This design was run with modified .lib files in place of the original ASAP7 PDK's. Gate delays, capacitances and power were changed (see the excerpt below), so these are not the results of the original ASAP7. The PDK's .lef, .gds and wire RC files are unchanged.

===== config.mk =====
export PLATFORM = asap7
export DESIGN_NAME = div_unit
export DESIGN_NICKNAME = d
export VERILOG_FILES = /design/src/rtl/div_unit.sv
export SDC_FILE = /design/constraint.sdc
export NUM_CORES = 1
export LEC_CHECK = 0
export BUFFER_PORTS_ARGS = -buffer_cell BUFx2_ASAP7_75t_R
export CAP_MARGIN = 40
export CORE_MARGIN = 2.5
export CORE_UTILIZATION = 32
export CORNER = TC
export DETAILED_ROUTE_END_ITERATION = 10
export GPL_TIMING_DRIVEN = 0
export PLACE_DENSITY = 0.57
export SLEW_MARGIN = 20
export SYNTH_ARGS = -nofsm -noshare
export SYNTH_HDL_FRONTEND = slang
export SYNTH_SLANG_ARGS = --single-unit
export TC_NLDM_LIB_FILES = /design/modified/asap7sc7p5t_AO_RVT_TT_nldm_211120.lib /design/modified/asap7sc7p5t_INVBUF_RVT_TT_nldm_220122.lib /design/modified/asap7sc7p5t_OA_RVT_TT_nldm_211120.lib /design/modified/asap7sc7p5t_SIMPLE_RVT_TT_nldm_211120.lib /design/modified/asap7sc7p5t_SEQ_RVT_TT_nldm_220123.lib
export TNS_END_PERCENT = 50

===== constraint.sdc =====
# times in ps, capacitances in fF
create_clock -name clk_i -period 880 [get_ports clk_i]
set_clock_uncertainty 20 [all_clocks]
set_input_delay 44 -clock clk_i [delete_from_list [all_inputs] [get_ports clk_i]]
set_output_delay 44 -clock clk_i [all_outputs]
set_load 1 [all_outputs]

===== src/rtl/div_unit.sv =====
// div_unit: iterative radix-2 RV32M divider (DIV/DIVU/REM/REMU) for the E stage.
// One quotient bit per cycle; the full operation takes XLEN+2 cycles from accept to valid.
// Optional macro DIV_FASTPATH_EN: divide-by-zero and signed overflow skip the
// iteration and report valid one cycle after accept.
//
// Handshake: start_i is a level held by the stalled E stage. An accept happens only
// in IDLE when start_i=1 and kill_i=0; operands are sampled on that cycle only.
// valid_o is a one-cycle pulse in DONE, and the start_i level still present in DONE
// is not a new accept. kill_i aborts in any state and suppresses the pulse.
module div_unit #(
    parameter int XLEN = 32
) (
    input  logic            clk_i,
    input  logic            reset_i,
    input  logic            start_i,
    input  logic [1:0]      op_i,
    input  logic [XLEN-1:0] srca_i,
    input  logic [XLEN-1:0] srcb_i,
    input  logic            kill_i,
    output logic [XLEN-1:0] result_o,
    output logic            valid_o,
    output logic            busy_o,
    output logic [1:0]      state_o
);

    typedef enum logic [1:0] {
        S_IDLE = 2'd0,
        S_BUSY = 2'd1,
        S_SIGN = 2'd2,
        S_DONE = 2'd3
    } state_e;

    localparam int CW = $clog2(XLEN + 1);

    state_e            state_q, state_d;
    logic [XLEN-1:0]   rem_q, rem_d;
    logic [XLEN-1:0]   quo_q, quo_d;
    logic [XLEN-1:0]   div_q, div_d;
    logic [XLEN-1:0]   result_q, result_d;
    logic [CW-1:0]     count_q, count_d;
    logic [1:0]        op_q, op_d;
    logic              a_neg_q, a_neg_d;
    logic              b_neg_q, b_neg_d;
`ifndef DIV_FASTPATH_EN
    logic              spec_q, spec_d;
    logic [XLEN-1:0]   spec_res_q, spec_res_d;
`endif

    // Operand decode on the accept cycle.
    logic              accept;
    logic              is_signed;
    logic              a_neg, b_neg;
    logic [XLEN-1:0]   a_abs, b_abs;
    logic              b_zero, ovf, special;
    logic [XLEN-1:0]   spec_val;
    logic [XLEN:0]     shifted, diff;
    logic [XLEN-1:0]   fin_val;

    assign accept    = (state_q == S_IDLE) && start_i && !kill_i;
    assign is_signed = ~op_i[0];
    assign a_neg     = is_signed & srca_i[XLEN-1];
    assign b_neg     = is_signed & srcb_i[XLEN-1];
    assign a_abs     = a_neg ? -srca_i : srca_i;
    assign b_abs     = b_neg ? -srcb_i : srcb_i;
    assign b_zero    = (srcb_i == '0);
    assign ovf       = is_signed && (srca_i == {1'b1, {(XLEN-1){1'b0}}}) && (srcb_i == '1);
    assign special   = b_zero | ovf;

    // Restoring step: shift the next dividend bit into the partial remainder.
    assign shifted = {rem_q, quo_q[XLEN-1]};
    assign diff    = shifted - {1'b0, div_q};

    // Forced RISC-V results for divide-by-zero and signed overflow.
    always_comb begin
        spec_val = '0;
        if (b_zero) begin
            spec_val = op_i[1] ? srca_i : '1;
        end else begin
            spec_val = op_i[1] ? '0 : srca_i;
        end
    end

    // Sign correction of the unsigned iteration result.
    always_comb begin
        fin_val = '0;
        if (op_q[1]) begin
            fin_val = a_neg_q ? -rem_q : rem_q;
        end else begin
            fin_val = (a_neg_q ^ b_neg_q) ? -quo_q : quo_q;
        end
    end

    // FSM state register.
    always_ff @(posedge clk_i) begin
        if (reset_i) begin
            state_q <= S_IDLE;
        end else begin
            state_q <= state_d;
        end
    end

    // FSM next-state logic.
    always_comb begin
        state_d = state_q;
        case (state_q)
            S_IDLE: begin
                if (accept) begin
`ifdef DIV_FASTPATH_EN
                    state_d = special ? S_DONE : S_BUSY;
`else
                    state_d = S_BUSY;
`endif
                end
            end
            S_BUSY: begin
                if (kill_i) begin
                    state_d = S_IDLE;
                end else if (count_q == CW'(1)) begin
                    state_d = S_SIGN;
                end
            end
            S_SIGN: state_d = kill_i ? S_IDLE : S_DONE;
            S_DONE: state_d = S_IDLE;
            default: state_d = S_IDLE;
        endcase
    end

    // FSM outputs; a kill in DONE withdraws the pulse.
    always_comb begin
        valid_o  = (state_q == S_DONE) && !kill_i;
        busy_o   = (state_q != S_IDLE);
        state_o  = state_q;
        result_o = result_q;
    end

    // Datapath next-state: load on accept, iterate in BUSY, finalise in SIGN.
    always_comb begin
        rem_d    = rem_q;
        quo_d    = quo_q;
        div_d    = div_q;
        count_d  = count_q;
        op_d     = op_q;
        a_neg_d  = a_neg_q;
        b_neg_d  = b_neg_q;
        result_d = result_q;
`ifndef DIV_FASTPATH_EN
        spec_d     = spec_q;
        spec_res_d = spec_res_q;
`endif
        if (accept) begin
            op_d    = op_i;
            a_neg_d = a_neg;
            b_neg_d = b_neg;
            quo_d   = a_abs;
            div_d   = b_abs;
            rem_d   = '0;
            count_d = CW'(XLEN);
`ifdef DIV_FASTPATH_EN
            if (special) begin
                result_d = spec_val;
            end
`else
            spec_d     = special;
            spec_res_d = spec_val;
`endif
        end else if (state_q == S_BUSY && !kill_i) begin
            if (!diff[XLEN]) begin
                rem_d = diff[XLEN-1:0];
                quo_d = {quo_q[XLEN-2:0], 1'b1};
            end else begin
                rem_d = shifted[XLEN-1:0];
                quo_d = {quo_q[XLEN-2:0], 1'b0};
            end
            count_d = count_q - CW'(1);
        end else if (state_q == S_SIGN && !kill_i) begin
`ifdef DIV_FASTPATH_EN
            result_d = fin_val;
`else
            result_d = spec_q ? spec_res_q : fin_val;
`endif
        end
    end

    // Datapath registers.
    always_ff @(posedge clk_i) begin
        if (reset_i) begin
            rem_q    <= '0;
            quo_q    <= '0;
            div_q    <= '0;
            count_q  <= '0;
            op_q     <= '0;
            a_neg_q  <= 1'b0;
            b_neg_q  <= 1'b0;
            result_q <= '0;
`ifndef DIV_FASTPATH_EN
            spec_q     <= 1'b0;
            spec_res_q <= '0;
`endif
        end else begin
            rem_q    <= rem_d;
            quo_q    <= quo_d;
            div_q    <= div_d;
            count_q  <= count_d;
            op_q     <= op_d;
            a_neg_q  <= a_neg_d;
            b_neg_q  <= b_neg_d;
            result_q <= result_d;
`ifndef DIV_FASTPATH_EN
            spec_q     <= spec_d;
            spec_res_q <= spec_res_d;
`endif
        end
    end

endmodule

===== asap7_excerpts/config.mk =====
# Some lines of asap7/config.mk
# The design's config.mk overrides what is set with ?=.
export DONT_USE_CELLS          = *x1p*_ASAP7* *xp*_ASAP7*
export DONT_USE_CELLS          += SDF* ICG*
export IO_PLACER_H             ?= M4
export IO_PLACER_V             ?= M5
export MIN_ROUTING_LAYER       ?= M2
export MIN_CLK_ROUTING_LAYER   ?= M4
export MAX_ROUTING_LAYER       ?= M7

===== asap7_excerpts/tech.lef =====
# Some lines of asap7/lef/asap7_tech_1x_201209.lef
LAYER M1
  TYPE ROUTING ;
  DIRECTION VERTICAL ;
  PITCH 0.036 ;
  WIDTH 0.018 ;
END M1
LAYER M2
  TYPE ROUTING ;
  DIRECTION HORIZONTAL ;
  WIDTH 0.018 ;
  PITCH 0.045 0.036 ;
END M2
LAYER M3
  TYPE ROUTING ;
  DIRECTION VERTICAL ;
  PITCH 0.036 ;
  WIDTH 0.018 ;
END M3
LAYER M4
  TYPE ROUTING ;
  DIRECTION HORIZONTAL ;
  PITCH 0.048 ;
  WIDTH 0.024 ;
END M4
LAYER M5
  TYPE ROUTING ;
  DIRECTION VERTICAL ;
  PITCH 0.048 ;
  WIDTH 0.024 ;
END M5
LAYER M6
  TYPE ROUTING ;
  DIRECTION HORIZONTAL ;
  PITCH 0.064 ;
  WIDTH 0.032 ;
END M6
LAYER M7
  TYPE ROUTING ;
  DIRECTION VERTICAL ;
  PITCH 0.064 ;
  WIDTH 0.032 ;
  TYPE ROUTING ;
  DIRECTION VERTICAL ;
END M7
# Some lines of asap7/lef/asap7sc7p5t_28_R_1x_220121a.lef
SITE asap7sc7p5t
  CLASS CORE ;
  SIZE 0.054 BY 0.270 ;
END asap7sc7p5t

===== asap7_excerpts/setRC.tcl =====
# Some lines of asap7/setRC.tcl
# kohm/um and fF/um, for estimates until the routed wires are extracted.
set_layer_rc -layer M2 -resistance 4.62311E-02 -capacitance 1.84542E-01
set_layer_rc -layer M3 -resistance 3.63251E-02 -capacitance 1.53955E-01
set_layer_rc -layer M4 -resistance 2.03083E-02 -capacitance 1.89434E-01
set_layer_rc -layer M5 -resistance 1.93005E-02 -capacitance 1.71593E-01
set_layer_rc -layer M6 -resistance 1.18619E-02 -capacitance 1.76146E-01
set_layer_rc -layer M7 -resistance 1.25311E-02 -capacitance 1.47030E-01
set_wire_rc -signal -resistance 3.23151E-02 -capacitance 1.73323E-01
set_wire_rc -clock -resistance 5.13971E-02 -capacitance 1.44549E-01

===== asap7_excerpts/modified/cells.lib =====
/* modified .lib (not the original values) */
/* An excerpt, not the whole library; the values are the modified ones that the flow read. It holds,
   for a selection of cell families, the type with the most total area after synthesis of run 1.
   Some cells of the worst setup path after layout of run 1 are included. Some of that path's arcs
   have their delay table, with only the index points near the path's slews and loads. Of an arc's
   conditions, only those that set its delay on the path are kept. The other tables are samples, cut
   to their first index points. All files have the units and conditions of the first. Other cells,
   attributes and tables are omitted. */
/* /design/modified/asap7sc7p5t_AO_RVT_TT_nldm_211120.lib (modified) */
library (asap7sc7p5t_AO_RVT_TT_nldm_211120) {
  delay_model : table_lookup;
  capacitive_load_unit (1,ff);
  leakage_power_unit : "1pW";
  time_unit : "1ps";
  voltage_unit : "1V";
  nom_voltage : 0.7;
  lu_table_template (delay_template_7x7_x1) {
    variable_1 : input_net_transition;
    variable_2 : total_output_net_capacitance;
  }
  cell (AO21x1_ASAP7_75t_R) {
    area : 0.08748;
    leakage_power () {
      value : 183.213;
    }
    pin (Y) {
      direction : output;
      function : "(A1 * A2) + (B)";
    }
    pin (A1) {
      direction : input;
      capacitance : 0.44482;
      rise_capacitance : 0.44482;
      fall_capacitance : 0.437983;
    }
    pin (A2) {
      direction : input;
      capacitance : 0.456016;
      rise_capacitance : 0.456016;
      fall_capacitance : 0.455688;
    }
    pin (B) {
      direction : input;
      capacitance : 0.45659;
      rise_capacitance : 0.451608;
      fall_capacitance : 0.45659;
    }
  }
  cell (AOI21x1_ASAP7_75t_R) {
    area : 0.11664;
    pin (Y) {
      direction : output;
      function : "(!A1 * !B) + (!A2 * !B)";
      timing () {
        related_pin : "A2";
        timing_sense : negative_unate;
        timing_type : combinational;
        cell_rise (delay_template_7x7_x1) {
          index_1 ("5, 10, 20");
          index_2 ("0.36, 0.72");
          values ( \
            "8.55178, 9.9458", \
            "9.89885, 11.276", \
            "12.095, 13.6928" \
          );
        }
      }
    }
    pin (A1) {
      direction : input;
      capacitance : 0.890016;
      rise_capacitance : 0.879064;
      fall_capacitance : 0.890016;
    }
    pin (A2) {
      direction : input;
      capacitance : 0.770631;
      rise_capacitance : 0.770631;
      fall_capacitance : 0.769972;
    }
    pin (B) {
      direction : input;
      capacitance : 0.907496;
      rise_capacitance : 0.907496;
      fall_capacitance : 0.90592;
    }
  }
}
/* /design/modified/asap7sc7p5t_INVBUF_RVT_TT_nldm_220122.lib (modified) */
library (asap7sc7p5t_INVBUF_RVT_TT_nldm_211120) {
  lu_table_template (delay_template_7x7_x1) {
    variable_1 : input_net_transition;
    variable_2 : total_output_net_capacitance;
  }
  power_lut_template (power_template_7x7_x1) {
    variable_1 : input_transition_time;
    variable_2 : total_output_net_capacitance;
  }
  cell (BUFx2_ASAP7_75t_R) {
    area : 0.0729;
    leakage_power () {
      value : 180.082;
    }
    pin (Y) {
      direction : output;
      function : "A";
      internal_power () {
        related_pin : "A";
        rise_power (power_template_7x7_x1) {
          index_1 ("5, 10, 20");
          index_2 ("1.44, 2.88, 5.76");
          values ( \
            "0.285021, 0.298651, 0.310959", \
            "0.279043, 0.291541, 0.30548", \
            "0.2666, 0.274579, 0.283528" \
          );
        }
      }
    }
    pin (A) {
      direction : input;
      capacitance : 0.480851;
      rise_capacitance : 0.480851;
      fall_capacitance : 0.480807;
    }
  }
  cell (BUFx3_ASAP7_75t_R) {
    area : 0.08748;
    pin (Y) {
      direction : output;
      function : "A";
      timing () {
        related_pin : "A";
        timing_sense : positive_unate;
        timing_type : combinational;
        cell_fall (delay_template_7x7_x1) {
          index_1 ("5, 10");
          index_2 ("5.76, 11.52, 23.04");
          values ( \
            "12.444, 16.1015, 23.0806", \
            "13.378, 17.0479, 24.0315" \
          );
        }
      }
    }
    pin (A) {
      direction : input;
      capacitance : 0.566631;
      rise_capacitance : 0.566631;
      fall_capacitance : 0.566609;
    }
  }
  cell (INVx1_ASAP7_75t_R) {
    area : 0.04374;
    leakage_power () {
      value : 86.4584;
    }
    pin (Y) {
      direction : output;
      function : "!A";
      timing () {
        related_pin : "A";
        timing_sense : negative_unate;
        timing_type : combinational;
        cell_rise (delay_template_7x7_x1) {
          index_1 ("5, 10, 20");
          index_2 ("0.72, 1.44, 2.88");
          values ( \
            "5.73293, 8.16824, 12.9277", \
            "7.22047, 9.6412, 14.3697", \
            "9.62236, 12.6729, 17.5666" \
          );
        }
      }
    }
    pin (A) {
      direction : input;
      capacitance : 0.737714;
      rise_capacitance : 0.737714;
      fall_capacitance : 0.73738;
    }
  }
}
/* /design/modified/asap7sc7p5t_OA_RVT_TT_nldm_211120.lib (modified) */
library (asap7sc7p5t_OA_RVT_TT_nldm_211120) {
  lu_table_template (delay_template_7x7_x1) {
    variable_1 : input_net_transition;
    variable_2 : total_output_net_capacitance;
  }
  cell (OA211x2_ASAP7_75t_R) {
    area : 0.11664;
    leakage_power () {
      value : 240.838;
    }
    pin (Y) {
      direction : output;
      function : "(A1 * B * C) + (A2 * B * C)";
    }
    pin (A1) {
      direction : input;
      capacitance : 0.419759;
      rise_capacitance : 0.415486;
      fall_capacitance : 0.419759;
    }
    pin (A2) {
      direction : input;
      capacitance : 0.444541;
      rise_capacitance : 0.44432;
      fall_capacitance : 0.444541;
    }
    pin (B) {
      direction : input;
      capacitance : 0.338678;
      rise_capacitance : 0.338678;
      fall_capacitance : 0.333292;
    }
    pin (C) {
      direction : input;
      capacitance : 0.34783;
      rise_capacitance : 0.34783;
      fall_capacitance : 0.340436;
    }
  }
  cell (OA21x2_ASAP7_75t_R) {
    area : 0.10206;
    pin (Y) {
      direction : output;
      function : "(A1 * B) + (A2 * B)";
      timing () {
        related_pin : "A1";
        timing_sense : positive_unate;
        timing_type : combinational;
        cell_fall (delay_template_7x7_x1) {
          index_1 ("10, 20, 40");
          index_2 ("1.44, 2.88, 5.76");
          values ( \
            "19.8423, 22.5889, 27.1271", \
            "21.8359, 24.5793, 29.1203", \
            "25.4687, 28.2311, 32.8044" \
          );
        }
      }
    }
    pin (A1) {
      direction : input;
      capacitance : 0.477028;
      rise_capacitance : 0.470545;
      fall_capacitance : 0.477028;
    }
    pin (A2) {
      direction : input;
      capacitance : 0.503006;
      rise_capacitance : 0.502175;
      fall_capacitance : 0.503006;
    }
    pin (B) {
      direction : input;
      capacitance : 0.492482;
      rise_capacitance : 0.492482;
      fall_capacitance : 0.485995;
    }
  }
}
/* /design/modified/asap7sc7p5t_SIMPLE_RVT_TT_nldm_211120.lib (modified) */
library (asap7sc7p5t_SIMPLE_RVT_TT_nldm_211120) {
  lu_table_template (delay_template_7x7_x1) {
    variable_1 : input_net_transition;
    variable_2 : total_output_net_capacitance;
  }
  power_lut_template (power_template_7x7_x1) {
    variable_1 : input_transition_time;
    variable_2 : total_output_net_capacitance;
  }
  cell (AND2x2_ASAP7_75t_R) {
    area : 0.08748;
    leakage_power () {
      value : 319.044;
    }
    pin (Y) {
      direction : output;
      function : "(A * B)";
      timing () {
        related_pin : "B";
        timing_sense : positive_unate;
        timing_type : combinational;
        cell_rise (delay_template_7x7_x1) {
          index_1 ("20, 40, 80");
          index_2 ("1.44, 2.88");
          values ( \
            "13.9723, 16.048", \
            "16.9276, 19.0541", \
            "20.8367, 22.9863" \
          );
        }
      }
    }
    pin (A) {
      direction : input;
      capacitance : 0.546158;
      rise_capacitance : 0.546158;
      fall_capacitance : 0.531216;
    }
    pin (B) {
      direction : input;
      capacitance : 0.594744;
      rise_capacitance : 0.594408;
      fall_capacitance : 0.594744;
    }
  }
  cell (MAJx2_ASAP7_75t_R) {
    area : 0.13122;
    leakage_power () {
      value : 263.499;
    }
    pin (Y) {
      direction : output;
      function : "(A * B) + (A * C) + (B * C)";
      timing () {
        related_pin : "C";
        timing_sense : positive_unate;
        timing_type : combinational;
        when : "(!A * B)";
        cell_fall (delay_template_7x7_x1) {
          index_1 ("20, 40");
          index_2 ("1.44, 2.88");
          values ( \
            "23.0725, 25.6688", \
            "26.8799, 29.468" \
          );
        }
      }
    }
    pin (A) {
      direction : input;
      capacitance : 0.693237;
      rise_capacitance : 0.692815;
      fall_capacitance : 0.693237;
    }
    pin (B) {
      direction : input;
      capacitance : 1.30814;
      rise_capacitance : 1.29777;
      fall_capacitance : 1.30814;
    }
    pin (C) {
      direction : input;
      capacitance : 1.11245;
      rise_capacitance : 1.11245;
      fall_capacitance : 1.11149;
    }
  }
  cell (NAND2x1_ASAP7_75t_R) {
    area : 0.08748;
    leakage_power () {
      value : 120.431;
    }
    pin (Y) {
      direction : output;
      function : "(!A) + (!B)";
      timing () {
        related_pin : "A";
        timing_sense : negative_unate;
        timing_type : combinational;
        cell_rise (delay_template_7x7_x1) {
          index_1 ("5, 10, 20");
          index_2 ("0.72, 1.44");
          values ( \
            "6.22626, 8.00478", \
            "7.2555, 9.0924", \
            "9.45042, 11.2527" \
          );
        }
      }
    }
    pin (A) {
      direction : input;
      capacitance : 0.910968;
      rise_capacitance : 0.910968;
      fall_capacitance : 0.877653;
    }
    pin (B) {
      direction : input;
      capacitance : 0.911105;
      rise_capacitance : 0.909736;
      fall_capacitance : 0.911105;
    }
  }
  cell (NOR2x1_ASAP7_75t_R) {
    area : 0.08748;
    leakage_power () {
      value : 103.399;
    }
    pin (Y) {
      direction : output;
      function : "(!A * !B)";
      timing () {
        related_pin : "A";
        timing_sense : negative_unate;
        timing_type : combinational;
        cell_rise (delay_template_7x7_x1) {
          index_1 ("5, 10");
          index_2 ("0.72, 1.44, 2.88");
          values ( \
            "5.22283, 6.80169, 9.91205", \
            "6.06898, 7.66029, 10.7868" \
          );
        }
      }
    }
    pin (A) {
      direction : input;
      capacitance : 1.07146;
      rise_capacitance : 1.03121;
      fall_capacitance : 1.07146;
    }
    pin (B) {
      direction : input;
      capacitance : 1.08838;
      rise_capacitance : 1.08838;
      fall_capacitance : 1.08574;
    }
  }
  cell (OR3x1_ASAP7_75t_R) {
    area : 0.08748;
    leakage_power () {
      value : 102.738;
    }
    pin (Y) {
      direction : output;
      function : "(A) + (B) + (C)";
      timing () {
        related_pin : "C";
        timing_sense : positive_unate;
        timing_type : combinational;
        cell_fall (delay_template_7x7_x1) {
          index_1 ("10, 20");
          index_2 ("1.44, 2.88");
          values ( \
            "19.9292, 23.5588", \
            "21.2001, 24.8147" \
          );
        }
      }
    }
    pin (A) {
      direction : input;
      capacitance : 0.591509;
      rise_capacitance : 0.591509;
      fall_capacitance : 0.589412;
    }
    pin (B) {
      direction : input;
      capacitance : 0.553062;
      rise_capacitance : 0.541743;
      fall_capacitance : 0.553062;
    }
    pin (C) {
      direction : input;
      capacitance : 0.553348;
      rise_capacitance : 0.540973;
      fall_capacitance : 0.553348;
    }
  }
  cell (XNOR2x1_ASAP7_75t_R) {
    area : 0.17496;
    pin (Y) {
      direction : output;
      function : "(A * B) + (!A * !B)";
      timing () {
        related_pin : "B";
        timing_sense : positive_unate;
        timing_type : combinational;
        when : "A";
        cell_fall (delay_template_7x7_x1) {
          index_1 ("5, 10, 20");
          index_2 ("2.88, 5.76, 11.52");
          values ( \
            "25.2203, 33.9824, 51.111", \
            "27.0978, 35.8682, 53.0091", \
            "30.7501, 39.5301, 56.6797" \
          );
        }
      }
    }
    pin (A) {
      direction : input;
      capacitance : 1.42839;
      rise_capacitance : 1.39718;
      fall_capacitance : 1.42839;
    }
    pin (B) {
      direction : input;
      capacitance : 1.42537;
      rise_capacitance : 1.41511;
      fall_capacitance : 1.42537;
    }
  }
  cell (XNOR2x2_ASAP7_75t_R) {
    area : 0.16038;
    leakage_power () {
      value : 366.632;
    }
    pin (Y) {
      direction : output;
      function : "(A * B) + (!A * !B)";
      internal_power () {
        related_pin : "B";
        when : "!A";
        rise_power (power_template_7x7_x1) {
          index_1 ("5, 10");
          index_2 ("1.44, 2.88, 5.76");
          values ( \
            "0.724743, 0.736343, 0.747742", \
            "0.718883, 0.730003, 0.740984" \
          );
        }
      }
    }
    pin (A) {
      direction : input;
      capacitance : 0.914296;
      rise_capacitance : 0.910289;
      fall_capacitance : 0.914296;
    }
    pin (B) {
      direction : input;
      capacitance : 0.883927;
      rise_capacitance : 0.883927;
      fall_capacitance : 0.785624;
    }
  }
}
/* /design/modified/asap7sc7p5t_SEQ_RVT_TT_nldm_220123.lib (modified) */
library (asap7sc7p5t_SEQ_RVT_TT_nldm_220123) {
  lu_table_template (delay_template_7x7) {
    variable_1 : input_net_transition;
    variable_2 : total_output_net_capacitance;
  }
  power_lut_template (passive_power_template_7x1) {
    variable_1 : input_transition_time;
  }
  cell (DFFHQNx1_ASAP7_75t_R) {
    area : 0.2916;
    leakage_power () {
      value : 303.253;
    }
    pin (QN) {
      direction : output;
      function : "IQN";
      timing () {
        related_pin : "CLK";
        timing_sense : non_unate;
        timing_type : rising_edge;
        cell_rise (delay_template_7x7) {
          index_1 ("5, 10, 20");
          index_2 ("5.76, 11.52");
          values ( \
            "48.9117, 64.7469", \
            "50.0715, 65.9068", \
            "52.2556, 68.0908" \
          );
        }
      }
    }
    pin (CLK) {
      direction : input;
      capacitance : 0.446252;
      rise_capacitance : 0.445999;
      fall_capacitance : 0.446252;
      internal_power () {
        when : "(!D * !QN)";
        fall_power (passive_power_template_7x1) {
          index_1 ("5, 10, 20");
          values ( \
            "0.694343, 0.69019, 0.683052" \
          );
        }
      }
    }
    pin (D) {
      direction : input;
      capacitance : 0.525293;
      rise_capacitance : 0.525293;
      fall_capacitance : 0.522364;
    }
    ff (IQN,IQNN) {
      clocked_on : "CLK";
      next_state : "!D";
    }
  }
}

(results with the modified .lib)
-- The excerpt's cells in the synthesized netlist of run 1
- instances and area (cell ; number ; total area (um2)):
    DFFHQNx1 ; 172 ; 50.155
    XNOR2x2 ; 117 ; 18.764
    BUFx2 ; 183 ; 13.341
    OA211x2 ; 109 ; 12.714
    AO21x1 ; 123 ; 10.760
    AND2x2 ; 110 ; 9.623
    NAND2x1 ; 103 ; 9.010
    OA21x2 ; 67 ; 6.838
    MAJx2 ; 48 ; 6.299
    INVx1 ; 135 ; 5.905
    OR3x1 ; 67 ; 5.861
    XNOR2x1 ; 20 ; 3.499
    AOI21x1 ; 25 ; 2.916
    NOR2x1 ; 21 ; 1.837
    BUFx3 ; 7 ; 0.612
    types not in the excerpt (28) ; 364 ; 46.408
    total ; 1671 ; 204.543

-- Worst setup path after layout of run 1, arc by arc
With extracted wires. A load is pins plus wire; the timer also models wire resistance, so a delay can differ from the table's value at that load.
- path kind: flip-flop to flip-flop
- clock arrival at the launching flip-flop: 46.6 ps
- arcs (cell ; timing arc ; edges ; input wire delay (ps) ; input slew (ps) ; fanout ; load capacitance (fF) ; cell delay (ps) ; output arrival (ps)):
    DFFHQNx1 ; CLK->QN ; rise->rise ; 0.0 ; 8.5 ; 6 ; 6.79 ; 52.0 ; 98.6
    AND2x2 ; B->Y ; rise->rise ; 1.5 ; 48.3 ; 1 ; 1.82 ; 18.3 ; 118.4
    FAx1 ; CI->CON ; rise->fall ; 0.1 ; 8.4 ; 2 ; 2.38 ; 18.2 ; 136.7
    MAJx2 ; C->Y ; fall->fall ; 0.3 ; 33.9 ; 2 ; 1.65 ; 26.0 ; 163.0
    OA211x2 ; A2->Y ; fall->fall ; 0.2 ; 9.8 ; 3 ; 2.14 ; 27.3 ; 190.5
    OA21x2 ; A1->Y ; fall->fall ; 0.4 ; 14.4 ; 2 ; 2.01 ; 21.7 ; 212.5
    OA31x2 ; A2->Y ; fall->fall ; 0.3 ; 10.8 ; 1 ; 1.41 ; 19.9 ; 232.7
    OR3x1 ; C->Y ; fall->fall ; 0.2 ; 10.5 ; 2 ; 2.62 ; 22.8 ; 255.8
    XNOR2x1 ; B->Y ; fall->fall ; 0.3 ; 15.5 ; 8 ; 7.79 ; 42.8 ; 298.9
    BUFx6f ; A->Y ; fall->fall ; 0.7 ; 59.5 ; 10 ; 10.56 ; 18.9 ; 318.4
    BUFx6f ; A->Y ; fall->fall ; 3.7 ; 16.4 ; 10 ; 8.42 ; 12.8 ; 334.9
    BUFx3 ; A->Y ; fall->fall ; 0.6 ; 8.8 ; 10 ; 10.02 ; 14.9 ; 350.4
    OA21x2 ; A2->Y ; fall->fall ; 2.2 ; 17.7 ; 1 ; 0.81 ; 20.5 ; 373.1
    AOI21x1 ; A2->Y ; fall->rise ; 0.0 ; 7.1 ; 1 ; 0.58 ; 10.0 ; 383.1
- arrival time: 383.2 ps
- required time: 887.0 ps
- path slack: 503.8 ps

(results with the modified .lib)
==> run_results.csv, run 1 <==
group,metric,value,unit
worst_setup_path,r2r_end,"rem_q[23]",
sta,clock.fmax,2.66,GHz
hold_path,min_from,"start_i",
clocking,htree_levels,4,
hold_path,min_to,"state_o[0]",
finish,drive_gt1_frac,0.486,
routing,wirelength,5960,µm
synthesis,synth-async-reset-ratio,0,
sta,slew_headroom,0.668,
finish,fillerInstances,3095,
sta,worst_slack,504,ps
sta,finalSetupTns,0,ps
power_and_ir_drop,power.density,4520,mW/mm²
place,dp_slack,517,ps
routing,via_per_inst,7.84,
synthesis,synth-simple-area-share,0.201,
routing,wl_m2,2410,µm
clocking,cts_buffers,17,
worst_setup_path,crit_slowest_cell,"DFFHQNx1",
synthesis,ys_ff_latch,172,
grt,grt.total_usage,0.0756,
place,dpl.hpwl,4850,µm
die,die_h,30.3,µm
worst_setup_path,crit_path_end_kind,"flop",
finish,finalNonFillerCells,2039,
routing,drt_first_pass_iters,4,
die,dieArea,917,µm²
synthesis,syn_inst,1671,
finish,final_nets,1866,
power_and_ir_drop,fin_total_pwr,1030,µW
sta,rsz0062_at_grt,"no",
worst_setup_path,path_max_fanout,10,
synthesis,synth_fp_nets,1742,
synthesis,synth_compound_area_frac,0.272,
place,numPortBuffers,104,
power_and_ir_drop,ir_worst_vdd,1.76,mV
hold_path,holdPathStages,4,
clocking,root_buffer,"BUFx8",
die,die_w,30.3,µm
grt,grt_pass1_wl,8540,µm
routing,vias,16000,
clocking,cts-resized-gates,0,
place,place_congestion,0.594,
worst_setup_path,slowest_delay,52,ps
die,io_pins,106,
grt,grt_pass1_vias,14200,
worst_setup_path,cp.arrival,383,ps
sta,hold_viol,0,
status,status,"completed",
sta,tightest_slew,106,ps
synthesis,synthXorXnorAreaFrac,0.150,
routing,wl_m3,2800,µm
worst_setup_path,crit_path_start_kind,"flop",
power_and_ir_drop,p_leak,0.322,µW
synthesis,postSynthAreaPerCell,0.122,µm²
grt,overflow,0,
synthesis,ys.warnings.count,1,
synthesis,synth.distinct_cells,43,
clocking,cts.sinks,172,
worst_setup_path,ff2ff_path_depth,13,
routing,avgRoutedWirePerCell,2.92,µm
synthesis,synth_ff_type,"DFFHQNx1",
die,start_util,0.327,
clocking,cts_buffer_depth,2,
worst_setup_path,crit_required,887,ps
routing,dr_wl_m4,497,µm
worst_setup_path,path_cells,"AND2x2 -> FAx1 -> MAJx2 -> OA211x2 -> OA21x2 -> OA31x2 -> OR3x1 -> XNOR2x1 -> BUFx6f -> BUFx6f -> BUFx3 -> OA21x2 -> AOI21x1",
sta,slew_viol_final,0,
routing,drtIter0Drc,394,
routing,ant_nets,0,
sta,finalSetupViolations,0,
grt,grt_max_degree,19,
die,core.rowCount,92,
worst_setup_path,crit_type,"flop to flop",
finish,area_delta_synth_final,11.2,%
synthesis,synth_comb_area_leader,"compound AO/OA/AOI/OAI gates",
sta,holdWs,6.50,ps
hold_path,hold_class,"input port to flop",
sta,period_minus_slack,376,ps
clocking,cts_tree,"built",
synthesis,synth.yosys.seq_area_share,0.245,
synthesis,syn-cell-area,205,µm²
worst_setup_path,rrSetupSlack,504,ps
sta,post-route-period-util,0.427,
clocking,clock_latency,48,ps
synthesis,synthAdderAreaFrac,0.0318,
die,coreArea,626,µm²
finish,n_antenna_cell,0,
run,max_cap_violations,0,
clocking,clkTransAtPathRegs,8,ps
routing,drc,0,
place,placedCellCount,2006,
worst_setup_path,rr_startpoint,"quo_q[31]",
## stage by stage
stage	area [µm²]	utilization
floorplan	205	-
global placement	219	0.349
detailed placement	219	0.349
CTS	227	0.363
global route	227	0.363
finish	227	0.363
## how the worst max path moves through the flow
stage	from	to	slack, ps
after floorplan	div_q[1]	rem_q[30]	556
after global placement	quo_q[31]	rem_q[23]	520
after detailed placement	quo_q[31]	rem_q[23]	517
after CTS	div_q[1]	rem_q[23]	516
after global routing	rem_q[4]	rem_q[25]	497
final	quo_q[31]	rem_q[23]	504
## layout by cell type (no fill, tap or decap), types with 103 or more instances in the layout
master,n
AO21x1,123
AND2x2,110
XNOR2x2,117
BUFx2,288
DFFHQNx1,172
INVx1,135
OA211x2,109
NAND2x1,103
## registers in the layout, summed over array words and instances (netlist names)
name	cells
div_q	32
op_q	1
state_o	2
result_o	32
b_neg_q	1
spec_res_q	32
count_q	6
a_neg_q	1
rem_q	32
spec_q	1
quo_q	32
## power by group
part	switching, µW	internal, µW	total [µW]
sequential	11.7	304	315
combinational	138	198	336
clock	116	261	377
## cell type report
type	instances	area [µm²]	share of cell area
Tap cell	231	6.74	0.0296
Clock inverter	12	2.17	0.00955
Clock buffer	20	6.30	0.0277
Multi-Input combinational cell	1168	134	0.588
Inverter	136	5.96	0.0262
Timing Repair Buffer	105	7.65	0.0337
Sequential cell	172	50.2	0.221
Buffer	195	14.7	0.0644
## cell usage after synthesis (48+ instances only)
cell type  number  share of area
OR3x1          67          0.029
MAJx2          48          0.031
AND3x1         60          0.026
XOR2x2         52          0.041
INVx1         135          0.029
NAND2x1       103          0.044
DFFHQNx1      172           0.25
AND2x2        110          0.047
OAI22x1        67          0.048
XNOR2x2       117          0.092
OA21x2         67          0.033
BUFx2         183          0.065
AO21x1        123          0.053
OA211x2       109          0.062
## routing by layer
| metal | global-route usage | vias up |
|---|---|---|
| M7 | 0 | - |
| M6 | 0 | 0 |
| M5 | 0.0258 | 2 |
| M4 | 0.0230 | 143 |
| M3 | 0.147 | 807 |
| M2 | 0.172 | 9057 |
| M1 | - | 5978 |
## cell families (layout without fill, tap and decap cells)
logic type,after synthesis,after routing
adders and majority gates,49,49
DFF,172,172
AOI/OAI and AO/OA,476,476
buffers and inverters,331,468
xor gates and xnor gates,189,189
and+or+nand+nor,454,454
## worst max-delay path: cells and delay by family (launching register included)
| family | cells | cell delay [ps] |
|---|---|---|
| buffers and inverters | 3 | 47 |
| AO/OA/AOI/OAI | 5 | 99 |
| adder cells (fa/ha/maj) | 2 | 44 |
| flip-flops | 1 | 52 |
| XOR/XNOR | 1 | 43 |
| AND/OR/NAND/NOR | 2 | 41 |
## what timing repair did
| action | in CTS | in global routing |
|---|---|---|
| endpoints found under the hold margin | 1 | 0 |
| hold buffers | 1 | 0 |
| setup buffers | 0 | 0 |
Power figures use the tool's default switching activity.
==> run 2, diff against run 1 <==
PLACE_DENSITY = 0.58   (was 0.57)
clock period = 330 ps   (was 880 ps; I/O delays follow)
(results with the modified .lib)
==> run 2 against run 1 <==
  * The flow now finishes with violations (negative setup slack)
  * Global-route usage grew 0.058 points
  * Critical path type unchanged
  * Critical path depth up 2
  * Wire length increased by 1.7%
  * First-iteration DRC count down 5.1%
  * Clock-buffer cell count decreased by 1
==> run_results.csv, run 2 (synthesis results as in run 1) <==
group,metric,value,unit
worst_setup_path,ff2ff_path_depth,15,
worst_setup_path,crit_family,"compound AO/OA/AOI/OAI gates",
die,dieArea,917,µm²
clocking,root_buffer,"BUFx8",
power_and_ir_drop,p_switching,721,µW
finish,final_core_util,0.377,
grt,grt_pass1_wl,8690,µm
hold_path,holdPathStages,7,
sta,slew_viol_final,0,
place,place_congestion,0.600,
routing,drc,0,
die,die_h,30.3,µm
die,io_pins,106,
power_and_ir_drop,power.internal,2070,µW
power_and_ir_drop,p_leak,0.338,µW
routing,dr_wl_m4,470,µm
die,die_w,30.3,µm
finish,n_antenna_cell,0,
finish,final_common_cell,"BUFx2",
place,numPortBuffers,104,
clocking,cts_tree,"built",
sta,tightest_slew,111,ps
sta,worst_slack,-6.62,ps
routing,drtIter0Drc,374,
status,status,"finished, violations left",
grt,overflow,0,
place,placedCellCount,2006,
worst_setup_path,crit_path_start_kind,"flop",
die,coreArea,626,µm²
sta,finalSetupTns,-63.4,ps
routing,drt_first_pass_iters,4,
finish,mostFrequentLayoutCells,"BUFx2, DFFHQNx1, INVx1, AO21x1, XNOR2x2",
routing,via_per_inst,7.72,
sta,period_minus_slack,337,ps
power_and_ir_drop,p_seq_frac,0.300,
worst_setup_path,path_depth,15,
worst_setup_path,path_cells,"INVx2 -> AND2x2 -> FAx1 -> MAJx2 -> OA211x2 -> OA21x2 -> OA31x2 -> OR3x1 -> BUFx3 -> XNOR2x1 -> BUFx3 -> BUFx6f -> AND2x4 -> XNOR2x1 -> OA211x2",
sta,holdWs,4.28,ps
status,violations,"negative setup slack",
sta,post-route-period-util,1.02,
sta,slew_headroom,0.654,
finish,finalNonFillerCells,2127,
routing,ant_nets,0,
routing,avgRoutedWirePerCell,2.85,µm
clocking,htree_levels,4,
clocking,cts.sinks,172,
power_and_ir_drop,ir_worst_vdd,5.66,mV
power_and_ir_drop,combPwrFrac,0.360,
finish,drive_gt1_frac,0.515,
worst_setup_path,crit_slowest_cell,"DFFHQNx1",
grt,grt.total_usage,0.0762,
sta,rsz0062_at_grt,"yes",
clocking,clock_latency,42,ps
finish,fillerInstances,3056,
clocking,cts_buffers,17,
power_and_ir_drop,sw_frac_of_total,0.258,
finish,area_delta_synth_final,15.3,%
run,max_cap_violations,0,
worst_setup_path,slowest_delay,35,ps
routing,vias,16400,
routing,wl_m3,2930,µm
routing,wl_m2,2440,µm
sta,finalSetupViolations,18,
grt,grt_pass1_vias,14500,
sta,clock.fmax,2.97,GHz
die,start_util,0.327,
grt,grt_max_degree,19,
worst_setup_path,crit_path_end_kind,"flop",
routing,wirelength,6060,µm
power_and_ir_drop,pwr-share-clk,0.340,
worst_setup_path,rrSetupSlack,-7,ps
worst_setup_path,path_max_fanout,5,
finish,final_nets,1954,
hold_path,hold_class,"input port to flop",
sta,hold_viol,0,
power_and_ir_drop,power.density,11800,mW/mm²
clocking,cts_buffer_depth,2,
place,dpl.hpwl,4840,µm
clocking,clkTransAtPathRegs,8,ps
die,core.rowCount,92,
worst_setup_path,crit_required,347,ps
worst_setup_path,cp.arrival,353,ps
worst_setup_path,path_buf_inv,4,
worst_setup_path,crit_type,"flop to flop",
==> run 2: power groups by stage <==
stage / Sequential [µW] / Combinational [µW] / Clock [µW]
detailed placement: 854 / 888 / 0
global placement: 854 / 884 / 0
global route: 840 / 1030 / 975
finish: 840 / 1010 / 951
floorplan: 847 / 762 / 0
CTS: 841 / 959 / 955
==> run 2: per-stage QoR <==
| stage | area [µm²] | setup WS (ps) | power, µW |
|---|---|---|---|
| detailed placement | 219 | -32.0 | 1740 |
| global placement | 219 | -29.6 | 1740 |
| floorplan | 205 | 5.57 | 1610 |
| finish | 236 | -6.62 | 2800 |
| global route | 236 | -13.6 | 2850 |
| CTS | 234 | -9.09 | 2760 |
==> run 2: final cells by class <==
type | instances | area, µm² | area share
Buffer | 182 | 14.0 | 0.0592
Sequential cell | 172 | 50.2 | 0.213
Multi-Input combinational cell | 1168 | 135 | 0.570
Clock inverter | 13 | 2.64 | 0.0112
Inverter | 136 | 5.99 | 0.0254
Timing Repair Buffer | 206 | 15.9 | 0.0675
Clock buffer | 19 | 5.86 | 0.0248
Tap cell | 231 | 6.74 | 0.0286
==> run 2: timing repair <==
| action | 4_1_cts | 5_1_grt |
|---|---|---|
| hold endpoints to repair | 48 | 0 |
| setup endpoints to repair | 36 | 35 |
| hold buffers | 67 | 0 |
| pin swaps | 18 | 28 |
| setup buffers | 19 | 15 |
| gates cloned | 0 | 1 |
| gates resized for setup | 19 | 16 |
==> run 2: path summary, 6_finish.rpt <==
path                 startpoint             to
setup / recovery       div_q[0]       rem_q[2]
setup reg to reg       div_q[0]       rem_q[2]
hold / removal           kill_i     state_o[1]
hold reg to reg   spec_res_q[5]  spec_res_q[5]
==> run 2: tightest hold or removal path, stage by stage <==
cell,delay (ps)
BUFx2,7
BUFx2,11
BUFx2,10
OR3x1,7
BUFx2,8
INVx1,4
BUFx2,9
==> run 2: per-layer routing <==
layer  up-vias  global-route usage  part of all wire
M1        6153                   -                 -
M2        9263               0.177              0.40
M3         866               0.153              0.48
M4         144              0.0154             0.078
M5           0              0.0229             0.037
M6           0                   0                 0
M7           -                   0                 0
==> run 3, diff against run 2 <==
CTS_BUF_LIST = BUFx8_ASAP7_75t_R BUFx16f_ASAP7_75t_R   (was unset)
(results with the modified .lib)
==> run 3 against run 2 <==
  * Clock power down 0.9%
  * Sequential power about the same
  * Cell count unchanged
  * Combinational power about the same
  * Non-clock buffer count unchanged
  * Core utilization about the same
  * Largest cell class unchanged
  * Worst hold slack worse by 0.15 ps
  * Critical endpoint is now rem_q[5]
  * The run still ends with negative setup slack unresolved
  * Wire length about the same
==> run_results.csv, run 3 (synthesis results as in run 1) <==
group,metric,value,unit
status,status,"finished, violations left",
status,violations,"negative setup slack",
grt,grt.total_usage,0.0761,
sta,post-route-period-util,1.02,
sta,rsz0062_at_grt,"yes",
clocking,root_buffer,"BUFx8",
finish,final_nets,1954,
die,core.rowCount,92,
finish,fillerInstances,3059,
place,dp_slack,-32.0,ps
power_and_ir_drop,power.density,11800,mW/mm²
sta,slew_viol_final,0,
die,coreArea,626,µm²
place,numPortBuffers,104,
routing,drc,0,
worst_setup_path,crit_path_end_kind,"flop",
clocking,clkTransAtPathRegs,8,ps
worst_setup_path,cp.arrival,354,ps
power_and_ir_drop,p_leak,0.338,µW
sta,tightest_slew,108,ps
finish,finalNonFillerCells,2127,
routing,drtIter0Drc,433,
worst_setup_path,crit_path_start_kind,"flop",
worst_setup_path,slowest_delay,35,ps
grt,use_m2,0.178,
power_and_ir_drop,ir_worst_vdd,5.59,mV
sta,period_minus_slack,337,ps
worst_setup_path,path_buf_inv,4,
routing,wirelength,6060,µm
finish,design_area,236,µm²
sta,finalSetupViolations,20,
grt,grt_pass1_vias,14500,
clocking,clock_latency,43,ps
sta,hold_viol,0,
hold_path,hold_class,"input port to flop",
finish,n_antenna_cell,0,
grt,overflow,0,
clocking,cts.sinks,172,
routing,via_per_inst,7.70,
sta,slew_headroom,0.662,
grt,grt_max_degree,19,
clocking,cts_tree,"built",
sta,clock.fmax,2.97,GHz
place,placed_cell_area,219,µm²
worst_setup_path,crit_required,347,ps
die,dieArea,917,µm²
die,die_w,30.3,µm
die,start_util,0.327,
finish,drive_gt1_frac,0.515,
worst_setup_path,path_cells,"INVx2 -> AND2x2 -> FAx1 -> MAJx2 -> OA211x2 -> OA21x2 -> OA31x2 -> OR3x1 -> BUFx3 -> XNOR2x1 -> BUFx3 -> BUFx6f -> AND2x4 -> XNOR2x1 -> OA211x2",
clocking,htree_levels,4,
finish,seq_area,50.2,µm²
routing,drt_first_pass_iters,6,
worst_setup_path,crit_slowest_cell,"DFFHQNx1",
finish,final_common_cell,"BUFx2",
clocking,cts_buffers,17,
place,dpl.hpwl,4840,µm
clocking,cts_buffer_depth,2,
grt,use_m4,0.0149,
routing,vias,16400,
grt,grt_pass1_wl,8680,µm
die,die_h,30.3,µm
grt,use_m3,0.153,
finish,area_delta_synth_final,15.3,%
finish,mostFrequentLayoutCells,"BUFx2, DFFHQNx1, INVx1, AO21x1, XNOR2x2",
worst_setup_path,path_max_fanout,5,
run,max_cap_violations,0,
routing,ant_nets,0,
finish,multi_input_area,135,µm²
grt,top_usage_layer,"M2",
place,placedCellCount,2006,
die,io_pins,106,
routing,avgRoutedWirePerCell,2.85,µm
worst_setup_path,crit_family,"compound AO/OA/AOI/OAI gates",
place,place_congestion,0.600,
sta,worst_slack,-6.83,ps
worst_setup_path,crit_type,"flop to flop",
-- run 3: cell count changes in the layout (fill, tap and decap cells not counted) --
| cell | previous run | this run |
|---|---|---|
| BUFx8 | 1 | 2 |
| BUFx24 | 1 | 0 |
| BUFx4f | 2 | 1 |
| BUFx16f | 16 | 17 |
-- run 3: where the power goes --
| group | switching [µW] | total (µW) | leakage [µW] | internal (µW) |
|---|---|---|---|---|
| clock | 302 | 942 | 0.0150 | 640 |
| sequential | 30.0 | 840 | 0.0505 | 810 |
| combinational | 390 | 1010 | 0.272 | 616 |
-- run 3: worst paths after layout --
kind / end / from / depth (start not counted) / slack, ps
hold / removal: state_o[1] / kill_i / 7 / 4
setup / recovery: rem_q[5] / div_q[0] / 15 / -7
hold reg to reg: spec_res_q[10] / spec_res_q[10] / 1 / 13
setup reg to reg: rem_q[5] / div_q[0] / 15 / -7
-- run 3: per-layer routing --
metal / vias to the layer above / wire (µm)
M5: 0 / 230
M3: 865 / 2910
M7: - / 0
M1: 6151 / -
M2: 9220 / 2470
M4: 142 / 448
M6: 0 / 0
-- run 3: through the flow --
stage                      util  hold slack (ps)  setup TNS [ps]  total power (µW)
after floorplan               -            0.832               0              1610
after global placement    0.349             12.7            -690              1740
after detailed placement  0.349             12.9            -754              1740
after CTS                 0.374            0.195           -94.4              2750
after global routing      0.377             1.42            -247              2840
final                     0.377             4.14           -67.3              2790
-- run 3: cell type report --
| cell class | count | share of cell area |
|---|---|---|
| Buffer | 182 | 0.0592 |
| Clock buffer | 19 | 0.0246 |
| Clock inverter | 13 | 0.0112 |
| Inverter | 136 | 0.0254 |
| Multi-Input combinational cell | 1168 | 0.571 |
| Sequential cell | 172 | 0.213 |
| Tap cell | 231 | 0.0286 |
| Timing Repair Buffer | 206 | 0.0676 |
-- run 3: timing repair --
action | 4_1_cts | 5_1_grt
setup buffers | 19 | 15
hold buffers | 67 | 0
setup endpoints to repair | 36 | 35
cloned | 0 | 1
hold endpoints to repair | 48 | 0
resized for setup | 19 | 16
pin swaps | 18 | 28
-- run 3: tightest hold or removal path: cells and delay by family --
family	cells	cell delay (ps)
buffers and inverters	6	49
and+or+nand+nor	1	7
